--- src/rtl/pipe_ctrl.sv ---
// Pipeline hazard/stall controller: load-use stall, branch redirect, MEM freeze, timeout halt.
// Optional stall-cycle counter enabled by defining PIPE_CTRL_PERF_EN.
module pipe_ctrl #(
    parameter logic [7:0] MEM_TIMEOUT = 8'd255
) (
    input  logic        clk,
    input  logic        reset,
    input  logic [4:0]  id_rs1_addr,
    input  logic [4:0]  id_rs2_addr,
    input  logic [4:0]  ex_rd_addr,
    input  logic        ex_mem_read,
    input  logic        ex_branch_taken,
    input  logic        mem_req,
    input  logic        mem_ready,
    output logic        pc_en,
    output logic        if_id_valid,
    output logic        id_ex_valid,
    output logic        ex_mem_valid,
    output logic        mem_wb_valid,
    output logic        if_id_flush,
    output logic        id_ex_flush,
    output logic        mem_wb_flush,
    output logic        halted,
    output logic [31:0] perf_stall_cnt
);

    typedef enum logic [1:0] {
        RUN      = 2'd0,
        REDIRECT = 2'd1,
        MEM_WAIT = 2'd2,
        HALT     = 2'd3
    } state_t;

    state_t     state;
    state_t     state_nxt;
    logic       resume_redir;
    logic       resume_redir_nxt;
    logic [7:0] wait_cnt;
    logic [7:0] wait_cnt_nxt;
    logic       freeze;
    logic       load_use;
    logic       redir_pending;

    // Hazard detection terms
    always_comb begin
        freeze   = mem_req && !mem_ready;
        load_use = ex_mem_read && (ex_rd_addr != 5'd0) &&
                   ((ex_rd_addr == id_rs1_addr) ||
                    (ex_rd_addr == id_rs2_addr));
    end

    // Next state and control outputs; leaving MEM_WAIT behaves as the state it froze in
    always_comb begin
        state_nxt        = state;
        resume_redir_nxt = resume_redir;
        wait_cnt_nxt     = 8'd0;
        redir_pending    = 1'b0;
        pc_en            = 1'b0;
        if_id_valid      = 1'b0;
        id_ex_valid      = 1'b0;
        ex_mem_valid     = 1'b0;
        mem_wb_valid     = 1'b0;
        if_id_flush      = 1'b0;
        id_ex_flush      = 1'b0;
        mem_wb_flush     = 1'b0;
        halted           = 1'b0;
        if (!reset) begin
            state_nxt        = RUN;
            resume_redir_nxt = 1'b0;
        end else if (state == HALT) begin
            halted = 1'b1;
        end else if (freeze) begin
            mem_wb_flush = 1'b1;
            wait_cnt_nxt = wait_cnt + 8'd1;
            if (wait_cnt == MEM_TIMEOUT - 8'd1) begin
                state_nxt = HALT;
            end else begin
                state_nxt = MEM_WAIT;
                if (state != MEM_WAIT) begin
                    resume_redir_nxt = (state == REDIRECT);
                end
            end
        end else begin
            redir_pending = (state == REDIRECT) ||
                            ((state == MEM_WAIT) && resume_redir);
            resume_redir_nxt = 1'b0;
            state_nxt        = RUN;
            pc_en            = 1'b1;
            if_id_valid      = 1'b1;
            id_ex_valid      = 1'b1;
            ex_mem_valid     = 1'b1;
            mem_wb_valid     = 1'b1;
            if (ex_branch_taken) begin
                if_id_flush = 1'b1;
                id_ex_flush = 1'b1;
                state_nxt   = REDIRECT;
            end else if (redir_pending) begin
                if_id_flush = 1'b1;
            end else if (load_use) begin
                pc_en       = 1'b0;
                if_id_valid = 1'b0;
                id_ex_flush = 1'b1;
            end
        end
    end

    // State, resume flag and wait counter registers
    always_ff @(posedge clk) begin
        if (!reset) begin
            state        <= RUN;
            resume_redir <= 1'b0;
            wait_cnt     <= 8'd0;
        end else begin
            state        <= state_nxt;
            resume_redir <= resume_redir_nxt;
            wait_cnt     <= wait_cnt_nxt;
        end
    end

`ifdef PIPE_CTRL_PERF_EN
    logic [31:0] stall_cnt;

    // Saturating count of cycles in which the PC did not advance
    always_ff @(posedge clk) begin
        if (!reset) begin
            stall_cnt <= 32'd0;
        end else if (!pc_en && (stall_cnt != 32'hFFFF_FFFF)) begin
            stall_cnt <= stall_cnt + 32'd1;
        end
    end

    assign perf_stall_cnt = stall_cnt;
`else
    assign perf_stall_cnt = 32'h0;
`endif

endmodule

--- config.mk ---
export PLATFORM = asap7
export DESIGN_NAME = pipe_ctrl
export DESIGN_NICKNAME = d
export VERILOG_FILES = /design/src/rtl/pipe_ctrl.sv
export SDC_FILE = /design/constraint.sdc
export NUM_CORES = 1
export LEC_CHECK = 0
export BUFFER_PORTS_ARGS = -buffer_cell BUFx2_ASAP7_75t_R
export CELL_PAD_IN_SITES_DETAIL_PLACEMENT = 0
export CELL_PAD_IN_SITES_GLOBAL_PLACEMENT = 1
export CORE_MARGIN = 1
export CORE_UTILIZATION = 32
export CORNER = BC
export DETAILED_ROUTE_END_ITERATION = 10
export GPL_ROUTABILITY_DRIVEN = 0
export HOLD_SLACK_MARGIN = 10.0
export PLACE_DENSITY = 0.83
export RECOVER_POWER = 100
export REMOVE_ABC_BUFFERS = 1
export SLEW_MARGIN = 0
export SYNTH_ARGS = -nofsm -noshare
export SYNTH_HDL_FRONTEND = slang
export SYNTH_SLANG_ARGS = --single-unit
--- constraint.sdc ---
# times in ps, capacitances in fF
create_clock -name clk -period 180 [get_ports clk]
set_clock_uncertainty 15 [all_clocks]
set_input_delay 9 -clock clk [delete_from_list [all_inputs] [get_ports clk]]
set_output_delay 9 -clock clk [all_outputs]
set_load 3 [all_outputs]
--- asap7_excerpts/config.mk ---
# Some lines of asap7/config.mk
# The design's config.mk overrides what is set with ?=.
export DONT_USE_CELLS          = *x1p*_ASAP7* *xp*_ASAP7*
export DONT_USE_CELLS          += SDF* ICG*
export PLACE_DENSITY ?= 0.60
export MIN_ROUTING_LAYER       ?= M2
export MIN_CLK_ROUTING_LAYER   ?= M4
export MAX_ROUTING_LAYER       ?= M7
--- asap7_excerpts/tech.lef ---
# Some lines of asap7/lef/asap7_tech_1x_201209.lef
LAYER M2
  TYPE ROUTING ;
  DIRECTION HORIZONTAL ;
  WIDTH 0.018 ;
  PITCH 0.045 0.036 ;
END M2
LAYER M3
  TYPE ROUTING ;
  DIRECTION VERTICAL ;
  PITCH 0.036 ;
  WIDTH 0.018 ;
END M3
LAYER M4
  TYPE ROUTING ;
  DIRECTION HORIZONTAL ;
  PITCH 0.048 ;
  WIDTH 0.024 ;
END M4
LAYER M5
  TYPE ROUTING ;
  DIRECTION VERTICAL ;
  PITCH 0.048 ;
  WIDTH 0.024 ;
END M5
LAYER M6
  TYPE ROUTING ;
  DIRECTION HORIZONTAL ;
  PITCH 0.064 ;
  WIDTH 0.032 ;
END M6
LAYER M7
  TYPE ROUTING ;
  DIRECTION VERTICAL ;
  PITCH 0.064 ;
  WIDTH 0.032 ;
  TYPE ROUTING ;
  DIRECTION VERTICAL ;
END M7
# Some lines of asap7/lef/asap7sc7p5t_28_R_1x_220121a.lef
SITE asap7sc7p5t
  CLASS CORE ;
  SIZE 0.054 BY 0.270 ;
END asap7sc7p5t
--- asap7_excerpts/setRC.tcl ---
# Some lines of asap7/setRC.tcl
# kohm/um and fF/um, for estimates until the routed wires are extracted.
set_layer_rc -layer M2 -resistance 4.62311E-02 -capacitance 1.84542E-01
set_layer_rc -layer M3 -resistance 3.63251E-02 -capacitance 1.53955E-01
set_layer_rc -layer M4 -resistance 2.03083E-02 -capacitance 1.89434E-01
set_layer_rc -layer M5 -resistance 1.93005E-02 -capacitance 1.71593E-01
set_layer_rc -layer M6 -resistance 1.18619E-02 -capacitance 1.76146E-01
set_layer_rc -layer M7 -resistance 1.25311E-02 -capacitance 1.47030E-01
set_wire_rc -signal -resistance 3.23151E-02 -capacitance 1.73323E-01
set_wire_rc -clock -resistance 5.13971E-02 -capacitance 1.44549E-01
--- asap7_excerpts/cells.lib ---
/* Parts of the Liberty data used for synthesis and timing (excerpt, values as in the source). It
   holds, for a selection of cell families, the type with the most instances after synthesis (run
   1). Some cells of the worst setup path after synthesis (run 1) are included. Delay tables are
   given for some arcs of that path. The other tables are samples, cut to their first index points.
   Units and nominal conditions, the same in each file, are given once. Everything else is left out.
   */
/* asap7/lib/NLDM/asap7sc7p5t_INVBUF_RVT_FF_nldm_220122.lib.gz */
library (asap7sc7p5t_INVBUF_RVT_FF_nldm_211120) {
  delay_model : table_lookup;
  capacitive_load_unit (1,ff);
  leakage_power_unit : "1pW";
  time_unit : "1ps";
  voltage_unit : "1V";
  nom_temperature : 0;
  nom_voltage : 0.77;
  operating_conditions (PVT_0P77V_0C) {
    process : 1;
    temperature : 0;
    voltage : 0.77;
  }
  lu_table_template (delay_template_7x7_x1) {
    variable_1 : input_net_transition;
    variable_2 : total_output_net_capacitance;
  }
  power_lut_template (power_template_7x7_x1) {
    variable_1 : input_transition_time;
    variable_2 : total_output_net_capacitance;
  }
  cell (BUFx2_ASAP7_75t_R) {
    area : 0.0729;
    leakage_power () {
      value : 86.9786;
    }
    pin (Y) {
      direction : output;
      function : "A";
      timing () {
        related_pin : "A";
        timing_sense : positive_unate;
        timing_type : combinational;
        cell_fall (delay_template_7x7_x1) {
          index_1 ("5, 10, 20, 40, 80, 160, 320");
          index_2 ("1.44, 2.88, 5.76, 11.52, 23.04, 46.08, 92.16");
          values ( \
            "13.3951, 15.6055, 19.421, 26.363, 39.8217, 66.6058, 120.096", \
            "15.033, 17.2451, 21.0313, 27.9712, 41.4448, 68.2199, 121.71", \
            "18.1586, 20.3794, 24.1683, 31.066, 44.5322, 71.325, 124.821", \
            "22.9131, 25.2633, 29.1814, 36.1697, 49.6531, 76.4239, 129.922", \
            "29.5341, 32.0679, 36.0939, 43.2757, 56.7233, 83.4518, 136.725", \
            "38.7051, 41.5085, 45.8997, 53.2235, 66.7106, 93.3994, 146.873", \
            "51.8613, 55.0698, 59.9474, 67.7138, 81.4166, 108.192, 161.789" \
          );
        }
      }
      internal_power () {
        related_pin : "A";
        rise_power (power_template_7x7_x1) {
          index_1 ("5, 10, 20");
          index_2 ("1.44, 2.88");
          values ( \
            "0.225307, 0.235589", \
            "0.218563, 0.227516", \
            "0.212837, 0.219092" \
          );
        }
      }
    }
    pin (A) {
      direction : input;
      capacitance : 0.577042;
      rise_capacitance : 0.577042;
      fall_capacitance : 0.576706;
    }
  }
}
/* asap7/lib/NLDM/asap7sc7p5t_SIMPLE_RVT_FF_nldm_211120.lib.gz */
library (asap7sc7p5t_SIMPLE_RVT_FF_nldm_250407) {
  lu_table_template (delay_template_7x7) {
    variable_1 : input_net_transition;
    variable_2 : total_output_net_capacitance;
  }
  cell (AND2x2_ASAP7_75t_R) {
    area : 0.08748;
    cell_leakage_power : 91.3895;
    leakage_power () {
      value : 91.3895;
    }
    pin (Y) {
      direction : output;
      function : "(A * B)";
    }
    pin (A) {
      direction : input;
      capacitance : 0.565527;
      rise_capacitance : 0.565527;
      fall_capacitance : 0.554236;
    }
    pin (B) {
      direction : input;
      capacitance : 0.577011;
      rise_capacitance : 0.576139;
      fall_capacitance : 0.577011;
    }
  }
  cell (AND5x1_ASAP7_75t_R) {
    area : 0.11664;
    pin (Y) {
      direction : output;
      function : "(A * B * C * D * E)";
      timing () {
        related_pin : "D";
        timing_sense : positive_unate;
        timing_type : combinational;
        cell_rise (delay_template_7x7) {
          index_1 ("5, 10, 20, 40, 80, 160, 320");
          index_2 ("5.76, 11.52, 23.04, 46.08, 92.16, 184.32, 368.64");
          values ( \
            "42.9185, 58.836, 89.3039, 149.713, 270.381, 511.611, 994.218", \
            "43.6827, 59.6158, 90.0994, 150.503, 271.18, 512.439, 995.012", \
            "45.0067, 60.9195, 91.405, 151.814, 272.504, 513.751, 996.309", \
            "47.126, 63.0928, 93.5832, 153.995, 274.685, 515.939, 998.502", \
            "50.1902, 66.3245, 96.971, 157.379, 278.068, 519.279, 1001.85", \
            "54.5747, 70.8644, 101.591, 162.296, 282.972, 524.229, 1006.7", \
            "60.6272, 77.1725, 108.086, 168.774, 289.742, 531.013, 1013.56" \
          );
        }
      }
    }
    pin (A) {
      direction : input;
      capacitance : 0.565781;
      rise_capacitance : 0.563914;
      fall_capacitance : 0.565781;
    }
    pin (B) {
      direction : input;
      capacitance : 0.521039;
      rise_capacitance : 0.521039;
      fall_capacitance : 0.510908;
    }
    pin (C) {
      direction : input;
      capacitance : 0.519626;
      rise_capacitance : 0.519626;
      fall_capacitance : 0.508592;
    }
    pin (D) {
      direction : input;
      capacitance : 0.519304;
      rise_capacitance : 0.519304;
      fall_capacitance : 0.507665;
    }
    pin (E) {
      direction : input;
      capacitance : 0.560405;
      rise_capacitance : 0.560405;
      fall_capacitance : 0.547897;
    }
  }
  cell (NAND2x1_ASAP7_75t_R) {
    area : 0.08748;
    cell_leakage_power : 73.0228;
    leakage_power () {
      value : 73.0228;
    }
    pin (Y) {
      direction : output;
      function : "(!A) + (!B)";
    }
    pin (A) {
      direction : input;
      capacitance : 1.07898;
      rise_capacitance : 1.07898;
      fall_capacitance : 1.04531;
    }
    pin (B) {
      direction : input;
      capacitance : 1.08055;
      rise_capacitance : 1.07894;
      fall_capacitance : 1.08055;
    }
  }
  cell (XOR2x2_ASAP7_75t_R) {
    area : 0.16038;
    cell_leakage_power : 157.72;
    leakage_power () {
      value : 157.72;
    }
    pin (Y) {
      direction : output;
      function : "(A * !B) + (!A * B)";
    }
    pin (A) {
      direction : input;
      capacitance : 0.995826;
      rise_capacitance : 0.918719;
      fall_capacitance : 0.995826;
    }
    pin (B) {
      direction : input;
      capacitance : 1.08174;
      rise_capacitance : 1.08174;
      fall_capacitance : 1.0752;
    }
  }
}
/* asap7/lib/NLDM/asap7sc7p5t_SEQ_RVT_FF_nldm_220123.lib */
library (asap7sc7p5t_SEQ_RVT_FF_nldm_220123) {
  power_lut_template (passive_power_template_7x1) {
    variable_1 : input_transition_time;
  }
  cell (DFFHQNx1_ASAP7_75t_R) {
    area : 0.2916;
    leakage_power () {
      value : 150.698;
    }
    pin (QN) {
      direction : output;
      function : "IQN";
    }
    pin (CLK) {
      direction : input;
      capacitance : 0.52201;
      rise_capacitance : 0.517449;
      fall_capacitance : 0.52201;
      internal_power () {
        when : "(!D * !QN)";
        fall_power (passive_power_template_7x1) {
          index_1 ("5, 10");
          values ( \
            "0.729938, 0.724046" \
          );
        }
      }
    }
    pin (D) {
      direction : input;
      capacitance : 0.62135;
      rise_capacitance : 0.62135;
      fall_capacitance : 0.619256;
    }
    ff (IQN,IQNN) {
      clocked_on : "CLK";
      next_state : "!D";
    }
  }
}
# Cells and area after synthesis (run 1), for the excerpt's cell types
[synth_cell_usage]
columns = ["cell_type", "n", "total_area_um2"]
rows = [
  ["BUFx2", 35, 2.552],
  ["XOR2x2", 12, 1.925],
  ["DFFHQNx1", 11, 3.208],
  ["NAND2x1", 9, 0.787],
  ["AND2x2", 6, 0.525],
  ["AND5x1", 2, 0.233],
  ["other types (20)", 40, 3.907],
  ["all cells", 115, 13.137],
]

# Cell delays on the worst setup path before layout (run 1)
# OpenSTA, ideal clock, no wires.
[synth_launch]
kind = "register to output"
launch_clock_arrival_ps = 0.0
[synth_path_arcs]
columns = ["cell_type", "pins", "edge_in_out", "input_transition_ps", "fanout", "load_cap_fF", "cell_delay_ps", "out_arrival_ps"]
rows = [
  ["DFFHQNx1", "CLK->QN", "rise->fall", 0.0, 3, 3.00, 40.4, 40.4],
  ["INVx1", "A->Y", "fall->rise", 25.3, 3, 2.30, 15.5, 55.9],
  ["OR3x1", "A->Y", "rise->rise", 19.6, 3, 2.21, 17.5, 73.4],
  ["AND5x1", "D->Y", "rise->rise", 15.5, 1, 0.98, 31.2, 104.6],
  ["AOI211x1", "A2->Y", "rise->fall", 13.8, 2, 3.58, 25.9, 130.4],
  ["BUFx2", "A->Y", "fall->fall", 41.9, 1, 3.00, 25.8, 156.2],
]
[synth_capture]
t_arrival_ps = 156.2
required_ps = 156.0
setup_slack_ps = -0.2

==> impl_summary.log, run 1 <==
INFO  metric total_switching_power = 0.07977 mW
INFO  metric n_fill_cell = 212
INFO  metric detailedRoute.firstPassIterationCount = 2
INFO  metric yosys_warnings = 1
INFO  metric tightest_slew = 35.30 ps
INFO  metric grt_pass1_vias = 1075
INFO  metric dr_total_vias = 966
INFO  metric vias_per_cell = 4.712
INFO  metric m3_length = 126 um
INFO  metric die_w = 8.407 um
INFO  metric cts_buffers = 3
INFO  metric power_leakage = 10.48 nW
INFO  metric global_route.overflow_total = 0
INFO  metric multi_input_area = 6.940 sq um
INFO  metric post_synth_num_cell_types = 26
INFO  metric p_sw_share = 29.00%
INFO  metric internal_power = 0.1953 mW
INFO  metric portBuffers = 29
INFO  metric synth-seq-area-share = 24.42%
INFO  metric drc_errors = 0
INFO  metric fp.dieArea = 70.68 sq um
INFO  metric post-dp-hpwl = 224.4 um
INFO  metric syn-cell-area = 13.14 sq um
INFO  metric drive_above_1_share = 49.69%
INFO  metric final_period_minus_worst_setup_slack = 192.3 ps
INFO  metric report.final.setup_viol = 6
INFO  metric slew-limit-headroom = 88.97%
INFO  metric timing.critical_path.to_type = output port
INFO  metric cts_tree = done
INFO  metric detail_route.wirelength = 252 um
INFO  metric core_area = 39.57 sq um
INFO  metric rsz0062_at_grt = yes
INFO  metric die_y = 8.407 um
INFO  metric critPathRequiredTime = 156 ps
INFO  metric detailed_place.area = 15.69 sq um
INFO  metric path_class = flip-flop to output port
INFO  metric h-tree-depth = 1
INFO  metric power.density_cell_area = 15720 nW/um^2
INFO  metric final_max_slew_viol_count = 0
INFO  metric seq_power_share = 34.5%
INFO  metric drt.antenna.violating_nets = 0
INFO  metric comb_power_share = 31.5%
INFO  metric cts.clk_slew.worst_paths = 18 ps
INFO  metric hold_violation_count_in_the_final_report = 0
INFO  metric m4_length = 35 um
INFO  metric drv.max_cap_violation_count = 0
INFO  metric fmax = 5200 MHz
INFO  metric clock-sinks = 11
INFO  metric power_frac_clock = 34.0%
INFO  metric latest_clock_arrival_within_the_worst_skew_pair = 31 ps
INFO  metric post_synth.cell_area_avg = 0.1142 sq um
INFO  metric grt_first_pass_wirelength = 422 um
INFO  metric period_share = 106.8%
INFO  metric status = finished, violations left
INFO  metric drtIter0Drc = 11
INFO  metric setup_slack = -12.30 ps
INFO  metric timing.hold.worst.class = input port to flip-flop
INFO  metric seq_cells_post_synth = 11
INFO  metric cts.path.max_buffers = 2
INFO  metric globalRouteTotalUtil = 4.638%
INFO  metric num-nets-final = 181
INFO  metric flip_flop_and_latch_area = 3.208 sq um
INFO  metric finished_cell_area = 17.50 sq um
INFO  metric violations = negative setup slack
INFO  metric crit_arrival = 168 ps
INFO  metric grt_max_degree = 10
INFO  metric starting_utilization_of_the_core_area = 33.20%
INFO  metric row_count = 23
INFO  metric total_design_power = 0.2751 mW
INFO  metric routedWlPerCell = 1.229 um
INFO  metric maxUsedRoutingLayer = M5
INFO  metric area.growth.synth_to_final = 33.18%
INFO  metric most_frequent_cells_in_the_layout = 32 x TIELOx1_ASAP7_75t_R, 32 x BUFx2_ASAP7_75t_R, 12 x XOR2x2_ASAP7_75t_R
INFO  metric floorplan.io_pins = 62
INFO  metric diodes = 0
INFO  metric drt-m2-wl = 72 um
INFO  metric library_cell_used_as_clock_root_buffer = BUFx2_ASAP7_75t_R
INFO  metric startpoint_type = flip-flop
INFO  metric syn-instance-count = 115
INFO  metric critical_path.max_fanout = 3
INFO  metric max-vdd-ir-drop = 3076 uV
[worst paths after layout]
check / from / end / slack, ps / depth (start not counted)
setup / recovery: state[0]$_SDFFE_PN0N_ / pc_en / -12 / 5
hold / removal: mem_ready / wait_cnt[5]$_SDFF_PP0_ / 14 / 5
hold reg to reg: wait_cnt[6]$_SDFF_PP0_ / wait_cnt[6]$_SDFF_PP0_ / 32 / 2
setup reg to reg: state[0]$_SDFFE_PN0N_ / wait_cnt[2]$_SDFF_PP0_ / 10 / 6
[worst max-delay path: stages (launching register included)]
cell,delay [ps]
DFFHQNx1_ASAP7_75t_R,43
INVx2_ASAP7_75t_R,11
OR3x1_ASAP7_75t_R,18
AND5x1_ASAP7_75t_R,29
AOI211x1_ASAP7_75t_R,17
BUFx3_ASAP7_75t_R,20
[cells by family (layout without fill, tap and decap cells)]
| logic type | count (synthesis) | after routing | share of synthesized area [%] |
|---|---|---|---|
| buffers and inverters | 42 | 55 | 22.86 |
| DFF | 11 | 11 | 24.42 |
| and+or+nand+nor | 37 | 37 | 26.42 |
| AOI/OAI and AO/OA | 12 | 12 | 11.32 |
| xor gates and xnor gates | 12 | 12 | 14.65 |
| other | 1 | 32 | 0.3330 |
[sequential cells by signal, indices dropped and copies added, names as in the netlist]
signal	count
state	2
resume_redir	1
wait_cnt	8
[layer usage]
metal,up-vias,global-route usage (%)
M7,-,0
M6,0,0
M1,405,-
M3,71,10.56
M2,459,6.871
M5,0,1.449
M4,31,3.661
[Yosys cell counts]
master                count  share of area [%]
OR5x1_ASAP7_75t_R         4                3.6
TIELOx1_ASAP7_75t_R       1               0.33
AND4x1_ASAP7_75t_R        1               0.78
OA211x2_ASAP7_75t_R       1               0.89
OR4x1_ASAP7_75t_R         2                1.6
AO31x2_ASAP7_75t_R        1                1.8
AND3x2_ASAP7_75t_R        1               0.78
AO21x1_ASAP7_75t_R        1               0.67
OA21x2_ASAP7_75t_R        3                2.3
AO21x2_ASAP7_75t_R        1               0.78
NOR2x1_ASAP7_75t_R        2                1.3
AOI211x1_ASAP7_75t_R      1                1.3
BUFx2_ASAP7_75t_R        35                 19
AOI21x1_ASAP7_75t_R       1               0.89
AND2x2_ASAP7_75t_R        6                4.0
AND5x1_ASAP7_75t_R        2                1.8
OAI21x1_ASAP7_75t_R       3                2.7
BUFx3_ASAP7_75t_R         1               0.67
OR3x1_ASAP7_75t_R         4                2.7
XOR2x2_ASAP7_75t_R       12                 15
NAND2x1_ASAP7_75t_R       9                6.0
AND3x1_ASAP7_75t_R        4                2.7
OR2x2_ASAP7_75t_R         2                1.3
DFFHQNx1_ASAP7_75t_R     11                 24
INVx1_ASAP7_75t_R         5                1.7
BUFx6f_ASAP7_75t_R        1                1.1
[stage by stage]
step	instances	setup WS, ps	utilization, %	hold slack, ps	setup TNS [ps]
after floorplan	109	2.041	-	-5.767	0
after global placement	190	15.66	39.65	13.45	0
after detailed placement	190	13.89	39.65	13.83	0
after CTS	201	-12.90	42.59	15.40	-56.62
after global routing	205	-18.52	44.22	16.16	-96.22
final	205	-12.30	44.22	13.75	-58.24
[what timing repair did]
item / 4_1_cts / 5_1_grt
resized for setup: 7 / 12
setup buffers: 1 / 4
pin swaps: 5 / 2
endpoints found under the setup margin: 5 / 9
hold endpoints to repair: 7 / 0
hold buffers: 6 / 0
[final cells by class]
type,instances,area share (%)
Multi-Input combinational cell,61,39.67
Inverter,5,1.333
Sequential cell,11,18.33
Timing Repair Buffer,46,22.42
Tap cell,46,7.667
Clock buffer,4,2.583
Tie cell,32,8.000
[power groups by stage]
stage          combinational, mW  clock [mW]  sequential (mW)
2_1_floorplan             0.0492           0           0.0990
3_3_place_gp              0.0734           0           0.0980
3_5_place_dp              0.0740           0           0.0980
4_1_cts                   0.0801      0.0935           0.0949
5_1_grt                   0.0903      0.0971           0.0949
6_report                  0.0866      0.0936           0.0949
(Power assumes the default switching activity.)
==> inputs of run 2 (changes only) <==
--- a/config.mk
+++ b/config.mk
@@ -9,12 +9,13 @@
 export CELL_PAD_IN_SITES_DETAIL_PLACEMENT = 0
 export CELL_PAD_IN_SITES_GLOBAL_PLACEMENT = 1
 export CORE_MARGIN = 1
-export CORE_UTILIZATION = 32
+export CORE_UTILIZATION = 33
 export CORNER = BC
+export CTS_BUF_LIST = BUFx8_ASAP7_75t_R
 export DETAILED_ROUTE_END_ITERATION = 10
 export GPL_ROUTABILITY_DRIVEN = 0
 export HOLD_SLACK_MARGIN = 10.0
-export PLACE_DENSITY = 0.83
+export PLACE_DENSITY = 0.85
 export RECOVER_POWER = 100
 export REMOVE_ABC_BUFFERS = 1
 export SLEW_MARGIN = 0
==> impl_summary.log, run 2 (synthesized netlist as in run 1, its figures left out) <==
INFO  metric launch_instance_of_the_worst_register_to_register_path = state[0]$_SDFFE_PN0N_
INFO  metric detail_route.wirelength = 260 um
INFO  metric area.growth.synth_to_final = 33.62%
INFO  metric cp_top_family = simple AND/OR/NAND/NOR gates
INFO  metric dr_total_vias = 971
INFO  metric layout_commonest_cell = TIELOx1_ASAP7_75t_R
INFO  metric path_class = flip-flop to output port
INFO  metric drt-m2-wl = 74 um
INFO  metric detailed_place.area = 15.69 sq um
INFO  metric max-vdd-ir-drop = 4377 uV
INFO  metric grt_first_pass_wirelength = 434 um
INFO  metric report.final.setup_viol = 5
INFO  metric n_fill_cell = 208
INFO  metric setup_slack = -11.53 ps
INFO  metric flip_flop_count_of_the_largest_register_after_layout = 8
INFO  metric vias_per_cell = 4.691
INFO  metric floorplan.io_pins = 62
INFO  metric period_share = 106.4%
INFO  metric drt.antenna.violating_nets = 0
INFO  metric critPathRequiredTime = 156 ps
INFO  metric m4_length = 44 um
INFO  metric top_register = wait_cnt
INFO  metric timing.critical_path.to_type = output port
INFO  metric final_period_minus_worst_setup_slack = 191.5 ps
INFO  metric detailedRoute.firstPassIterationCount = 2
INFO  metric latest_clock_arrival_within_the_worst_skew_pair = 32 ps
INFO  metric most_frequent_cells_in_the_layout = 32 x TIELOx1_ASAP7_75t_R, 31 x BUFx2_ASAP7_75t_R, 14 x BUFx3_ASAP7_75t_R
INFO  metric h-tree-depth = 1
INFO  metric die_y = 8.309 um
INFO  metric drv.max_cap_violation_count = 0
INFO  metric row_count = 23
INFO  metric status = finished, violations left
INFO  metric m3_length = 119 um
INFO  metric worstPathCellList = INVx2, NAND2x1, AND5x1, AOI211x1, BUFx3
INFO  metric critPathMaxStageDelay = 42 ps
INFO  metric critical_path.n_buffers_inverters = 2
INFO  metric fmax = 5221 MHz
INFO  metric violations = negative setup slack
INFO  metric num-nets-final = 183
INFO  metric min_to = wait_cnt[5]$_SDFF_PP0_
INFO  metric finished_cell_area = 17.55 sq um
INFO  metric starting_utilization_of_the_core_area = 33.77%
INFO  metric diodes = 0
INFO  metric r2r_setup_slack = 10 ps
INFO  metric grt_pass1_vias = 1093
INFO  metric post-route-util = 45.13%
INFO  metric routedWlPerCell = 1.256 um
INFO  metric crit_arrival = 168 ps
INFO  metric drc_errors = 0
INFO  metric total_design_power = 0.2908 mW
INFO  metric critical_path.max_fanout = 3
INFO  metric cts_buffers = 3
INFO  metric global_route.overflow_total = 0
INFO  metric tightest_slew = 37.98 ps
INFO  metric startpoint_type = flip-flop
INFO  metric fp.dieArea = 69.04 sq um
INFO  metric hold_path.startpoint = mem_ready
INFO  metric library_cell_used_as_clock_root_buffer = BUFx8_ASAP7_75t_R
INFO  metric cts.path.max_buffers = 2
INFO  metric worst_r2r_endpoint = wait_cnt[2]$_SDFF_PP0_
INFO  metric hold_violation_count_in_the_final_report = 0
INFO  metric drive_above_1_share = 49.07%
INFO  metric die_w = 8.309 um
INFO  metric grt_max_degree = 10
INFO  metric rsz0062_at_grt = yes
INFO  metric post-dp-hpwl = 229.4 um
INFO  metric timing.reg2reg.worst_path_depth = 6
INFO  metric slew-limit-headroom = 88.13%
INFO  metric holdPathStages = 5
INFO  metric largest_registers = wait_cnt x8, state x2, resume_redir x1
INFO  metric cts.clk_slew.worst_paths = 9 ps
INFO  metric timing.hold.worst.class = input port to flip-flop
INFO  metric globalRouteTotalUtil = 5.010%
INFO  metric drtIter0Drc = 15
INFO  metric fin_tns_setup = -45.89 ps
INFO  metric power.density_cell_area = 16570 nW/um^2
INFO  metric final_max_slew_viol_count = 0
INFO  metric clock-sinks = 11
INFO  metric cts_tree = done
INFO  metric critical-path-slowest-cell = DFFHQNx1_ASAP7_75t_R
INFO  metric core_area = 38.90 sq um
INFO  metric portBuffers = 29
INFO  metric power_leakage = 10.61 nW
run 2: cell count changes in the layout (fill, tap and decap cells not counted), sizes merged:
cell / previous run / this run
BUF: 50 / 51
INV: 5 / 6
run 2: final cells by class:
| class | instances | area (sq um) | area share (%) |
|---|---|---|---|
| repair buffers | 48 | 3.922 | 22.34 |
| inverters | 5 | 0.2333 | 1.329 |
| clock inverters | 1 | 0.04374 | 0.2492 |
| well taps | 46 | 1.341 | 7.641 |
| flip-flops and latches | 11 | 3.208 | 18.27 |
| clock buffers | 3 | 0.5249 | 2.990 |
| multi-input cells | 61 | 6.882 | 39.20 |
| tie cells | 32 | 1.400 | 7.973 |
run 2: where the power goes:
group	switching (mW)	internal (mW)	leakage [nW]	total, mW
Clock	0.0339	0.0765	0.473	0.110
Combinational	0.0435	0.0409	8.33	0.0845
Sequential	0.00150	0.0945	1.81	0.0960
Total	0.0789	0.212	10.6	0.291
run 2: worst max path at each step:
stage	cells past startpoint	start	slack, ps	to
after global placement	4	wait_cnt[2]$_SDFF_PP0_	16	wait_cnt[6]$_SDFF_PP0_
after CTS	5	state[0]$_SDFFE_PN0N_	-12	pc_en
after floorplan	4	state[1]$_SDFFE_PN0N_	2	id_ex_flush
final	5	state[0]$_SDFFE_PN0N_	-12	pc_en
after global routing	5	state[0]$_SDFFE_PN0N_	-16	pc_en
after detailed placement	4	wait_cnt[2]$_SDFF_PP0_	14	wait_cnt[6]$_SDFF_PP0_
run 2: through the flow:
step           setup WS, ps  std cells  hold slack [ps]
6_report             -11.53        207            14.36
5_1_grt              -16.24        207            18.12
4_1_cts              -11.53        203            16.00
3_5_place_dp          14.39        190            14.23
3_3_place_gp          15.66        190            13.37
2_1_floorplan         2.041        109           -5.767
run 2: repair_timing:
item / 4_1_cts / 5_1_grt
resized for setup: 7 / 6
hold endpoints to repair: 7 / 0
hold buffers: 7 / 0
pin swaps: 3 / 2
endpoints found under the setup margin: 5 / 8
gates cloned: 0 / 0
setup buffers: 2 / 4
run 2: worst reg2reg max path, stage by stage (launching register included):
cell,delay (ps)
DFFHQNx1_ASAP7_75t_R,42
BUFx3_ASAP7_75t_R,17
OAI21x1_ASAP7_75t_R,11
BUFx2_ASAP7_75t_R,18
NOR2x1_ASAP7_75t_R,20
BUFx2_ASAP7_75t_R,22
AND3x1_ASAP7_75t_R,18
run 2: layer usage:
layer / track usage (%) / part of all wire [%] / vias up
M1: - / - / 409
M3: 10.66 / 46 / 85
M5: 2.114 / 8.1 / 0
M7: 0 / 0 / -
M2: 7.248 / 28 / 448
M4: 4.634 / 17 / 29
M6: 0 / 0 / 0
